<file path="config.mk">
export PLATFORM = asap7
export DESIGN_NAME = bus_cycle_controller
export DESIGN_NICKNAME = d
export VERILOG_FILES = /design/src/rtl/bus_cycle_controller_pkg.sv /design/src/rtl/bus_cycle_controller_steer.sv /design/src/rtl/bus_cycle_controller.sv
export SDC_FILE = /design/constraint.sdc
export NUM_CORES = 1
export LEC_CHECK = 0
export ABC_CLOCK_PERIOD_IN_PS = 250
export BUFFER_PORTS_ARGS = -buffer_cell BUFx2_ASAP7_75t_R
export CAP_MARGIN = 15
export CORE_MARGIN = 0.5
export CORE_UTILIZATION = 46
export CORNER = TC
export CTS_CLUSTER_SIZE = 8
export DETAILED_ROUTE_END_ITERATION = 7
export HOLD_SLACK_MARGIN = 15.0
export PLACE_DENSITY = 0.78
export SLEW_MARGIN = 20
export SYNTH_ARGS = -nofsm -noshare
export SYNTH_HDL_FRONTEND = slang
export SYNTH_SLANG_ARGS = --single-unit
</file>
<file path="constraint.sdc">
# times in ps, capacitances in fF
create_clock -name CLK -period 250 [get_ports CLK]
set_clock_uncertainty 5 [all_clocks]
set_input_delay 25 -clock CLK [delete_from_list [all_inputs] [get_ports CLK]]
set_output_delay 25 -clock CLK [all_outputs]
set_load 5 [all_outputs]
</file>
<file path="src/rtl/bus_cycle_controller_pkg.sv">
// bus_cycle_controller_pkg: bus select codes, controller state encodings, cycle types
package bus_cycle_controller_pkg;
    localparam logic [1:0] ADDR_BUSX_PC_A      = 2'd0;
    localparam logic [1:0] ADDR_BUSX_ALU_R     = 2'd1;
    localparam logic [1:0] ADDR_BUSX_ALUB_DATA = 2'd2;
    localparam logic [1:0] DATA_BUSX_REGA_DOUT = 2'd0;
    localparam logic [1:0] DATA_BUSX_ALU_R     = 2'd1;
    localparam logic [2:0] BCC_ST_IDLE   = 3'd0;
    localparam logic [2:0] BCC_ST_SETUP  = 3'd1;
    localparam logic [2:0] BCC_ST_STROBE = 3'd2;
    localparam logic [2:0] BCC_ST_WAIT   = 3'd3;
    localparam logic [2:0] BCC_ST_HOLD   = 3'd4;
    typedef enum logic [1:0] {CT_NULL, CT_READ, CT_WRITE, CT_FAULT} cycle_t;
    // a single-lane bus still carries a 1-bit lane index that is always zero
    function automatic int lane_bits(input int dw);
        return (dw / 8 > 1) ? $clog2(dw / 8) : 1;
    endfunction
endpackage

</file>
<file path="src/rtl/bus_cycle_controller_steer.sv">
// byte_lane_steer: write byte placement, per-lane strobe mask and read byte extraction
module byte_lane_steer
    import bus_cycle_controller_pkg::*;
#(
    parameter int DW = 16,
    localparam int LANES = DW / 8,
    localparam int LW = lane_bits(DW)
) (
    input  logic [LW-1:0]    lane_i,
    input  logic [7:0]       wbyte_i,
    input  logic [DW-1:0]    rdata_i,
    output logic [DW-1:0]    wdata_o,
    output logic [LANES-1:0] mask_o,
    output logic [DW-1:0]    rbyte_o
);
    assign wdata_o = DW'(wbyte_i) << {lane_i, 3'b000};
    assign mask_o  = LANES'(1) << lane_i;
    assign rbyte_o = (rdata_i >> {lane_i, 3'b000}) & DW'(8'hFF);
endmodule

</file>
<file path="src/rtl/bus_cycle_controller.sv">
// bus_cycle_controller: registered bus-cycle FSM with READY wait states and byte lanes.
// Define BUS_CYCLE_TIMEOUT_EN to abort a cycle after WAIT_MAX READY-low wait cycles.
module bus_cycle_controller
    import bus_cycle_controller_pkg::*;
#(
    parameter int AW = 16,
    parameter int DW = 16,
    parameter int WAIT_MAX = 15,
    localparam int LANES = DW / 8,
    localparam int LW = lane_bits(DW)
) (
    input  logic             CLK,
    input  logic             RESET,
    input  logic             REQ,
    input  logic [1:0]       ADDR_BUSX,
    input  logic [AW-1:0]    PC_A,
    input  logic [AW-1:0]    ALU_R,
    input  logic [AW-1:0]    ALUB_DATA,
    input  logic [DW-1:0]    REGA_DOUT,
    input  logic [1:0]       DATA_BUSX,
    input  logic             BYTEX,
    input  logic             WRX,
    input  logic             RDX,
    input  logic             READY,
    input  logic [DW-1:0]    DIN_BUS,
    output logic [AW-1:0]    ADDR_BUF,
    output logic [DW-1:0]    DOUT_BUF,
    output logic [LANES-1:0] WRN_BUF,
    output logic             RDN_BUF,
    output logic             DBUS_OEN,
    output logic [DW-1:0]    DIN_OUT,
    output logic             BUSY,
    output logic             ACK,
    output logic             ERR
);
    logic [2:0]       state_q, state_d;
    cycle_t           ct_q, ct_d;
    logic             byte_q;
    logic [LW-1:0]    lane_q, lane_d;
    logic [AW-1:0]    addr_q, sel_addr;
    logic [DW-1:0]    dout_q, din_q, wdata, steer_wdata, rbyte;
    logic [LANES-1:0] wrn_q, mask;
    logic             rdn_q, oen_q, accept, quick, to_hold, abort;

    if (DW % 8 != 0 || DW < 8 || WAIT_MAX < 1) begin : g_bad_cfg
        $error("bus_cycle_controller: DW must be a multiple of 8 and WAIT_MAX at least 1");
    end

    assign sel_addr = ADDR_BUSX == ADDR_BUSX_PC_A  ? PC_A
                    : ADDR_BUSX == ADDR_BUSX_ALU_R ? ALU_R : ALUB_DATA;
    assign lane_d   = LW'(sel_addr % AW'(LANES));
    assign accept   = state_q == BCC_ST_IDLE && REQ;
    // the steer unit serves the incoming request in IDLE and the latched lane afterwards
    byte_lane_steer #(.DW(DW)) u_steer (
        .lane_i  (state_q == BCC_ST_IDLE ? lane_d : lane_q),
        .wbyte_i (REGA_DOUT[7:0]),
        .rdata_i (DIN_BUS),
        .wdata_o (steer_wdata),
        .mask_o  (mask),
        .rbyte_o (rbyte)
    );
    assign wdata   = DATA_BUSX != DATA_BUSX_REGA_DOUT ? DW'(ALU_R) : BYTEX ? steer_wdata : REGA_DOUT;
    assign ct_d    = (RDX && WRX) || (!BYTEX && lane_d != '0) ? CT_FAULT
                   : WRX ? CT_WRITE : RDX ? CT_READ : CT_NULL;
    assign quick   = ct_q == CT_FAULT || ct_q == CT_NULL;
    assign to_hold = (state_q == BCC_ST_STROBE && (READY || quick)) ||
                     (state_q == BCC_ST_WAIT && (READY || abort));

`ifdef BUS_CYCLE_TIMEOUT_EN
    localparam int CW = $clog2(WAIT_MAX + 1);
    logic [CW-1:0] cnt_q;
    assign abort = state_q == BCC_ST_WAIT && !READY && cnt_q == CW'(WAIT_MAX - 1);
    always_ff @(posedge CLK)
        cnt_q <= RESET || state_q != BCC_ST_WAIT ? '0 : cnt_q + 1'b1;
`else
    assign abort = 1'b0;
`endif

    always_comb begin
        state_d = state_q == BCC_ST_IDLE   ? (REQ ? BCC_ST_SETUP : BCC_ST_IDLE)
                : state_q == BCC_ST_SETUP  ? BCC_ST_STROBE
                : to_hold                  ? BCC_ST_HOLD
                : state_q == BCC_ST_STROBE || state_q == BCC_ST_WAIT ? BCC_ST_WAIT
                : BCC_ST_IDLE;
    end

    always_ff @(posedge CLK) begin
        if (RESET) begin
            state_q <= BCC_ST_IDLE;
            ct_q    <= CT_NULL;
            byte_q  <= 1'b0;
            lane_q  <= '0;
            addr_q  <= '0;
            dout_q  <= '0;
            din_q   <= '0;
            wrn_q   <= '1;
            rdn_q   <= 1'b1;
            oen_q   <= 1'b1;
        end else begin
            state_q <= state_d;
            if (accept) begin
                addr_q <= sel_addr;
                lane_q <= lane_d;
                dout_q <= wdata;
                ct_q   <= ct_d;
                byte_q <= BYTEX;
                oen_q  <= ct_d != CT_WRITE;
            end
            if (state_q == BCC_ST_SETUP) begin
                rdn_q <= ct_q != CT_READ;
                wrn_q <= ct_q != CT_WRITE ? '1 : byte_q ? ~mask : '0;
            end
            if (to_hold) begin
                rdn_q <= 1'b1;
                wrn_q <= '1;
                if (ct_q == CT_READ && !abort) din_q <= byte_q ? rbyte : DIN_BUS;
                if (abort) ct_q <= CT_FAULT;
            end
            if (state_q == BCC_ST_HOLD) oen_q <= 1'b1;
        end
    end

    assign ADDR_BUF = addr_q;
    assign DOUT_BUF = dout_q;
    assign WRN_BUF  = wrn_q;
    assign RDN_BUF  = rdn_q;
    assign DBUS_OEN = oen_q;
    assign DIN_OUT  = din_q;
    assign BUSY     = state_q != BCC_ST_IDLE;
    assign ACK      = state_q == BCC_ST_HOLD;
    assign ERR      = state_q == BCC_ST_HOLD && ct_q == CT_FAULT;
endmodule

</file>
==> results.toml, run 1 <==
[worst_setup_path]
crit_path_start = "state_q[2]"
critPathArrivalTime_ps = 242
path_max_fanout = 2
r2r_start = "state_q[2]"
cp_slowest_cell = "DFFHQNx1"
cp_top_family = "buffers and inverters"
startpoint_type = "flop"
r2r_cells = 6
cp.depth = 6
worstSetupEndpointType = "output port"
path_class = "flop to output port"
required_ps = 220
path_cells = "BUFx3 -> INVx2 -> BUFx3 -> AND3x4 -> AND3x1 -> BUFx3"
worst_path_most_repeated_cell = "BUFx3"
critPathMaxStageDelay_ps = 58
worst-path-buf-inv = 4

[timing]
holdWs_ps = 17.56
slew_viol_final = 0
setup_viol = 28
setup_ws_ps = -21.79
tightestPinTransition_ps = 80.88
setup_tns_ps = -302.8
rsz0062_at_grt = "yes"
finalHoldViolations = 0
layout_min_cycle_time_ps = 271.8
fmaxAchievable_mhz = 3679
fin_crit_sh = 1.087
max_slew_margin = 0.7472

[power]
sw_frac_of_total = 0.3114
pwr-share-clk = 0.242
p_switching_uw = 231.5
leakage_uw = 0.06840
seq_power_share = 0.411
power_frac_comb = 0.347
vdd_drop_max_mv = 3.833
cellPowerDensity_nw_per_um2 = 10450
internal_power_uw = 512.0

[drt]
m4_length_um = 135
first_iter_violations = 81
drt_pre_antenna_iters = 4
m3_length_um = 614
route.detailed.drc = 0
vias = 4788
post_drt_wl_per_cell_um = 1.699
drt-total-wl_mm = 1.271
m2_length_um = 447
antenna_left = 0
avgViaCountPerCell = 6.401

[placement]
post-dp-hpwl_um = 908.2
dpl.cell_count = 635
numPortBuffers = 145
placedInstanceArea_um2 = 61.66
gp_congestion = 0.5796

[floorplanning]
die_w_um = 11.29
start_util = 0.4778
fp.dieH_um = 11.29
dieArea_um2 = 127.5
coreArea_um2 = 102.0
rows = 37
top_level_ports = 146

[clock_network]
numCtsBuffers = 9
root_buffer = "BUFx2"
h-tree-depth = 3
clkSinkCount = 58
tritoncts = "built"
clockBufferDepth = 2
clk_latency_ps = 61
clk_pin_slew_worst_paths_ps = 32

[logic_synthesis]
ys_seq_area_frac = 0.3472
synth_seq_cells = 58
syn_inst = 420
yosysTopAreaCell = "DFFHQNx1"
synthTopCellsByArea = "DFFHQNx1 (35%), OA21x2 (8.6%), AND2x2 (7.7%), INVx1 (6.6%), OA211x2 (6.5%)"
syn-num-nets = 511
ys_types = 30
syn_area_um2 = 48.71
yosysWarnings = 1
synth_top_area_frac = 0.3472
postSynthAreaPerCell_um2 = 0.1160

[min_path]
min-delay-start = "DIN_BUS[13]"
whs_path_depth = 4
hp-class = "input pin to flop"

[grt]
grt_start_max_net_pins = 33
grt.total_usage = 0.1207
grt_pass1_vias = 4559
grt_pass1_wl_mm = 1.958
globalRouteOverflowTotal = 0

[cells_and_area]
final_cell_area_um2 = 71.18
area_growth_pct = 46.12
layout-drive-gt1-share = 0.6395
final_cells = 748
final_nets = 761
final_cell_mix = "BUFx2 (239), INVx1 (72), DFFHQNx1 (58)"
layout_commonest_cell = "BUFx2"
diodes = 0

[run_status]
violations = "setup timing"
status = "finished with violations"

[run]
drv_cap = 0
-- final timing paths --
kind                     end  slack, ps
hold reg to reg   DIN_OUT[3]         62
setup reg to reg  DIN_OUT[6]        -20
setup / recovery         ERR        -22
hold / removal    DIN_OUT[5]         18
-- registers in the layout, summed over array words and instances, names as in the netlist --
| name | flops |
|---|---|
| DIN_OUT | 16 |
| WRN_BUF | 2 |
| ADDR_BUF | 16 |
| byte_q | 1 |
| RDN_BUF | 1 |
| DBUS_OEN | 1 |
| ct_q | 2 |
| DOUT_BUF | 16 |
| state_q | 3 |
-- final cells by class --
class,count,area [µm²]
tap,74,2.158
timing repair buffer,266,20.57
inverter,75,3.353
clock buffer,14,1.283
multi-input combinational,260,26.83
fill,523,30.78
sequential,58,16.91
clock inverter,1,0.07290
-- worst register-to-register path, delay by kind of cell (launching register included) --
kind            cells  stage delay (ps)
simple gates        3               92
buf+inv             1               21
flops               1               59
compound gates      2               83
-- kinds of logic after synthesis --
logic type             synth area share
AND/OR/NAND/NOR                  0.2583
AO/OA/AOI/OAI                    0.2805
buffers and inverters            0.1107
flip-flops                       0.3472
XOR/XNOR                       0.003292
-- timing repair --
| action | in CTS | in global routing |
|---|---|---|
| setup endpoints to repair | 11 | 52 |
| pin swaps | 10 | 10 |
| gates resized for setup | 11 | 10 |
| setup buffers | 6 | 3 |
| gates cloned | 1 | 1 |
| hold endpoints to repair | 54 | 8 |
| hold buffers | 78 | 9 |
-- metrics by stage --
| step | setup WS (ps) | utilization | power (µW) |
|---|---|---|---|
| after floorplan | -17.31 | - | 470.5 |
| after global placement | -0.2501 | 0.6047 | 533.6 |
| after detailed placement | -4.303 | 0.6047 | 535.0 |
| after CTS | -23.72 | 0.6834 | 731.2 |
| after global routing | -33.25 | 0.6981 | 762.9 |
| final | -21.79 | 0.6981 | 743.6 |
-- cell usage after synthesis --
cell type   n
OA31x2      1
OA211x2    27
AND4x2      8
AND4x1      1
AOI211x1    2
AND2x2     43
AO21x1     21
OR2x2      18
AND3x1     21
INVx1      73
INVx2       1
NOR2x1      4
AND5x1      1
AND3x4      1
AO221x1    16
AO32x1      1
BUFx2      27
AO22x1      1
NAND2x1    21
BUFx3       1
OR3x1      20
DFFHQNx1   58
INVx4       1
OR5x1       1
OA21x2     41
XNOR2x2     1
AO211x2     2
AOI21x1     2
AOI22x1     2
OAI21x1     3
-- power by group through the flow --
stage | clock network, µW | registers [µW] | logic (µW)
after floorplan | 0 | 318 | 152
after global placement | 0 | 317 | 216
after detailed placement | 0 | 318 | 217
after CTS | 181 | 306 | 245
after global routing | 190 | 307 | 267
final | 180 | 306 | 258
-- metal layers --
metal | up-vias | track usage | part of all wire
M7 | - | 0 | 0
M5 | 0 | 0.05483 | 0.057
M4 | 100 | 0.02973 | 0.11
M1 | 1916 | - | -
M6 | 0 | 0 | 0
M3 | 368 | 0.2457 | 0.48
M2 | 2404 | 0.2578 | 0.35
Note: power is estimated with default switching activity, not from simulation.
==> run 2: changes to the inputs <==
--- a/config.mk
+++ b/config.mk
@@ -5,16 +5,18 @@
 export SDC_FILE = /design/constraint.sdc
 export NUM_CORES = 1
 export LEC_CHECK = 0
+export ABC_AREA = 1
 export ABC_CLOCK_PERIOD_IN_PS = 250
 export BUFFER_PORTS_ARGS = -buffer_cell BUFx2_ASAP7_75t_R
 export CAP_MARGIN = 15
 export CORE_MARGIN = 0.5
-export CORE_UTILIZATION = 46
+export CORE_UTILIZATION = 33
 export CORNER = TC
 export CTS_CLUSTER_SIZE = 8
 export DETAILED_ROUTE_END_ITERATION = 7
 export HOLD_SLACK_MARGIN = 15.0
-export PLACE_DENSITY = 0.78
+export PLACE_DENSITY = 0.59
+export SKIP_CTS_REPAIR_TIMING = 1
 export SLEW_MARGIN = 20
 export SYNTH_ARGS = -nofsm -noshare
 export SYNTH_HDL_FRONTEND = slang
==> run 2 against run 1 <==
Against the previous run: the flow now finishes without violations; global-route usage is 3.4 points lower; clock-buffer cell count unchanged; via count down 3.8%; non-clock buffer count rose by 15; final cell count is 4.1% higher; critical path depth decreased by 2; utilization fell by 20 points; area after synthesis is 0.87% higher.
==> results.toml, run 2 <==
[run_status]
status = "finished, final reports clean"

[clock_network]
clk_latency_ps = 62
h-tree-depth = 3
tritoncts = "built"
clk_pin_slew_worst_paths_ps = 20
clkSinkCount = 58
root_buffer = "BUFx4"
numCtsBuffers = 9
clockBufferDepth = 2

[logic_synthesis]
synthTopCellsByArea = "DFFHQNx1 (34%), AOI21x1 (14%), NAND2x1 (9.1%), OA21x2 (7.7%), AO21x1 (7.1%)"
synth_ff_type = "DFFHQNx1"
synth_top_area_frac = 0.3442
ys_types = 26
synth_xor_area_frac = 0
yosysWarnings = 1
ys_seq_area_frac = 0.3442
synth-simple-area-share = 0.1748
synth_comb_area_leader = "compound AO/OA/AOI/OAI gates"
synth_seq_cells = 58
synth_adder_area_share = 0
syn_inst = 415
syn-num-nets = 506
yosysTopAreaCell = "DFFHQNx1"
synth_most_common_cell = "INVx1"
syn_area_um2 = 49.14
synth_compound_area_frac = 0.3819
yosys-top-cells-count = "INVx1 (67), DFFHQNx1 (58), AOI21x1 (57)"
postSynthAreaPerCell_um2 = 0.1184
synth_async_sr_flop_share = 0

[drt]
post_drt_wl_per_cell_um = 1.679
drt_pre_antenna_iters = 4
route.detailed.drc = 0
vias = 4608
antenna_left = 0
m2_length_um = 487
m3_length_um = 666
m4_length_um = 119
avgViaCountPerCell = 5.915
drt-total-wl_mm = 1.308
first_iter_violations = 40

[worst_setup_path]
crit_path_start = "state_q[1]"
required_ps = 220
worstSetupEndpointType = "output port"
r2r_cells = 7
path_cells = "BUFx3 -> AND3x4 -> AND3x1 -> BUFx3"
critPathArrivalTime_ps = 219
cp_slowest_cell = "DFFHQNx1"
critPathMaxStageDelay_ps = 56
r2r_start = "state_q[2]"
path_class = "flop to output port"
worst_path_most_repeated_cell = "BUFx3"
startpoint_type = "flop"
path_max_fanout = 3

[grt]
grt_start_max_net_pins = 30
grt.total_usage = 0.08679
grt_pass1_vias = 4196
grt_pass1_wl_mm = 1.932
globalRouteOverflowTotal = 0

[timing]
tightestPinTransition_ps = 114.2
slew_viol_final = 0
setup_ws_ps = 0.9475
setup_viol = 0
layout_min_cycle_time_ps = 249.1
fin_crit_sh = 0.9962
holdWs_ps = 16.71
rsz0062_at_grt = "yes"
setup_tns_ps = 0
fmaxAchievable_mhz = 4015
max_slew_margin = 0.6432
finalHoldViolations = 0

[placement]
gp_congestion = 0.5800
numPortBuffers = 145
placedInstanceArea_um2 = 62.90
post-dp-hpwl_um = 979.5
dp_slack_ps = 3.378
dpl.cell_count = 650

[power]
vdd_drop_max_mv = 3.619
cellPowerDensity_nw_per_um2 = 11110
leakage_uw = 0.06590

[cells_and_area]
nFillCells = 780
seq_area_um2 = 16.91
final_cell_mix = "BUFx2 (253), INVx1 (67), DFFHQNx1 (58)"
final_cell_area_um2 = 73.67
area_growth_pct = 49.94
final_nets = 777
multi_input_area_um2 = 27.60
layout_commonest_cell = "BUFx2"
diodes = 0
final_cells = 779
layout-drive-gt1-share = 0.5298

[floorplanning]
start_util = 0.3328
dieArea_um2 = 174.3
coreArea_um2 = 147.6
top_level_ports = 146
rows = 45
fp.dieH_um = 13.20
die_w_um = 13.20

[min_path]
hp-class = "input pin to flop"
min-delay-start = "RESET"
whs_path_depth = 3

[run]
drv_cap = 0
## run 2: cell types whose count changed in the layout (fill, tap and decap cells not counted), moves of 18 or more
| cell | change |
|---|---|
| AND2x2 | -31 |
| AND3x1 | -18 |
| AO21x1 | +19 |
| AOI21x1 | +55 |
| NAND2x1 | +31 |
| OA211x2 | -19 |
| OR3x1 | -19 |
## run 2: worst paths after layout
path	end	slack [ps]
max	ERR	0.9
min	ct_q[0]	17
max reg2reg	DOUT_BUF[5]	8
min reg2reg	DOUT_BUF[7]	62
## run 2: per-stage QoR
stage / power, µW / util
CTS: 788.1 / 0.4386
detailed placement: 557.2 / 0.4261
finish: 818.6 / 0.4991
global placement: 556.6 / 0.4261
global route: 844.4 / 0.4991
floorplan: 484.3 / -
## run 2: layout make-up
type / instances / area share
inverters: 72 / 0.04433
repair buffers: 281 / 0.2907
multi-input cells: 264 / 0.3746
flip-flops and latches: 58 / 0.2296
well taps: 90 / 0.03562
clock buffers: 14 / 0.02513
## run 2: where the power goes
group	switching (µW)	total, µW	internal, µW
sequential	9.87	313	303
clock	99.3	238	138
combinational	143	268	125
## run 2: cells by family after synthesis
kind of cell | count (synthesis)
AO/OA/AOI/OAI | 173
buffers and inverters | 93
AND/OR/NAND/NOR | 91
flip-flops | 58
## run 2: critical path, delay by kind of cell (launching register included)
family | cells | cell delay (ps)
buffers and inverters | 2 | 48
DFF | 1 | 56
and+or+nand+nor | 2 | 53
## run 2: per-layer routing
layer,up-vias,part of all wire,track usage
M7,-,0,0
M6,0,0,0
M5,2,0.025,0.02105
M4,60,0.091,0.04624
M3,259,0.51,0.1730
M2,2388,0.37,0.1818
M1,1899,-,-
==> run 3: changes to the inputs <==
--- a/config.mk
+++ b/config.mk
@@ -5,17 +5,19 @@
 export SDC_FILE = /design/constraint.sdc
 export NUM_CORES = 1
 export LEC_CHECK = 0
-export ABC_AREA = 1
+export ABC_AREA = 0
 export ABC_CLOCK_PERIOD_IN_PS = 250
 export BUFFER_PORTS_ARGS = -buffer_cell BUFx2_ASAP7_75t_R
 export CAP_MARGIN = 15
+export CELL_PAD_IN_SITES_DETAIL_PLACEMENT = 0
+export CELL_PAD_IN_SITES_GLOBAL_PLACEMENT = 1
 export CORE_MARGIN = 0.5
 export CORE_UTILIZATION = 33
 export CORNER = TC
 export CTS_CLUSTER_SIZE = 8
 export DETAILED_ROUTE_END_ITERATION = 7
 export HOLD_SLACK_MARGIN = 15.0
-export PLACE_DENSITY = 0.59
+export PLACE_DENSITY = 0.76
 export SKIP_CTS_REPAIR_TIMING = 1
 export SLEW_MARGIN = 20
 export SYNTH_ARGS = -nofsm -noshare
==> run 3 against run 2 <==
Against the previous run: the flow now finishes with violations (setup timing); non-clock buffer count decreased by 48; final area decreased by 6.6%; largest power group unchanged; global-route usage increased by 0.065 points; total power decreased by 11%.
==> results.toml, run 3 (same netlist as run 1, synthesis figures left out) <==
[cells_and_area]
post-route-util = 0.4788
seq_area_um2 = 16.91
multi_input_area_um2 = 26.68
final_nets = 728
layout-drive-gt1-share = 0.6150
final_cell_mix = "BUFx2 (204), INVx1 (72), DFFHQNx1 (58)"
area_growth_pct = 41.24
nFillCells = 775
layout_commonest_cell = "BUFx2"
diodes = 0

[power]
leakage_uw = 0.06511
vdd_drop_max_mv = 2.313
cellPowerDensity_nw_per_um2 = 10600

[clock_network]
h-tree-depth = 3
clkSinkCount = 58
numCtsBuffers = 9
tritoncts = "built"
clk_latency_ps = 61
clk_pin_slew_worst_paths_ps = 19
clockBufferDepth = 2
root_buffer = "BUFx4"

[run_status]
violations = "setup timing"
status = "finished with violations"

[placement]
post-dp-hpwl_um = 988.2
gp_congestion = 0.5787
numPortBuffers = 145
dp_slack_ps = -3.121

[worst_setup_path]
required_ps = 220
path_class = "flop to output port"
cp_slowest_cell = "DFFHQNx1"
r2r_setup_slack_ps = -17
path_cells = "BUFx3 -> INVx2 -> BUFx3 -> AND3x4 -> AND3x1 -> BUFx3"
worst_path_most_repeated_cell = "BUFx3"
startpoint_type = "flop"
worstSetupEndpointType = "output port"
critPathArrivalTime_ps = 242
path_max_fanout = 4
critPathMaxStageDelay_ps = 55

[run]
drv_cap = 0

[drt]
vias = 4474
first_iter_violations = 87
drt-total-wl_mm = 1.278
antenna_left = 0
route.detailed.drc = 0
avgViaCountPerCell = 6.154
post_drt_wl_per_cell_um = 1.758
drt_pre_antenna_iters = 5

[floorplanning]
dieArea_um2 = 172.9
coreArea_um2 = 143.7
start_util = 0.3390
rows = 44
top_level_ports = 146
die_w_um = 13.15
fp.dieH_um = 13.15

[grt]
grt_pass1_wl_mm = 1.923
globalRouteOverflowTotal = 0
grt.total_usage = 0.08744
grt_start_max_net_pins = 33
grt_pass1_vias = 4105

[timing]
fin_crit_sh = 1.087
max_slew_margin = 0.7567
tightestPinTransition_ps = 77.85
setup_tns_ps = -301.4
finalHoldViolations = 0
fmaxAchievable_mhz = 3681
rsz0062_at_grt = "yes"
layout_min_cycle_time_ps = 271.7
setup_ws_ps = -21.68
setup_viol = 27
slew_viol_final = 0

[min_path]
hp-class = "input pin to flop"
-- run 3: path summary, 6_finish.rpt --
check | start | to | cells after the start
max | state_q[2] | ERR | 6
max reg2reg | state_q[2] | DIN_OUT[6] | 6
min reg2reg | DIN_OUT[5] | DIN_OUT[5] | 2
min | ALU_R[3] | DOUT_BUF[3] | 3
-- run 3: layout make-up --
| class | count | area share |
|---|---|---|
| Clock buffer | 13 | 0.01886 |
| Inverter | 75 | 0.04874 |
| Timing Repair Buffer | 233 | 0.2615 |
| Multi-Input combinational cell | 260 | 0.3878 |
| Sequential cell | 58 | 0.2458 |
| Tap cell | 88 | 0.03730 |
-- run 3: stage by stage --
| step | cells | total power (µW) | hold slack, ps | instance area, µm² |
|---|---|---|---|---|
| floorplan | 420 | 470.5 | 40.09 | 48.80 |
| global placement | 649 | 538.0 | 43.45 | 62.24 |
| CTS | 662 | 713.0 | -24.53 | 63.54 |
| global route | 727 | 753.6 | 15.47 | 68.80 |
| detailed placement | 649 | 538.6 | 44.13 | 62.24 |
| finish | 727 | 729.4 | 18.48 | 68.80 |
-- run 3: report_power, final --
part / total (µW) / switching [µW] / internal, µW
Combinational: 244 / 121 / 122
Sequential: 307 / 6.38 / 301
Clock: 179 / 92.2 / 86.8
-- run 3: worst max-delay path: cells and delay by family, from the launching register on --
kind / cells / cell delay [ps]
flip-flops: 1 / 55
AND/OR/NAND/NOR: 2 / 48
buffers and inverters: 4 / 76
-- run 3: routing by layer --
| metal | GRT usage | up-vias | wire [µm] |
|---|---|---|---|
| M2 | 0.2010 | 2223 | 532 |
| M5 | 0.03614 | 2 | 46 |
| M1 | - | 1848 | - |
| M6 | 0 | 0 | 0 |
| M4 | 0.04143 | 74 | 150 |
| M7 | 0 | - | 0 |
| M3 | 0.1518 | 327 | 549 |
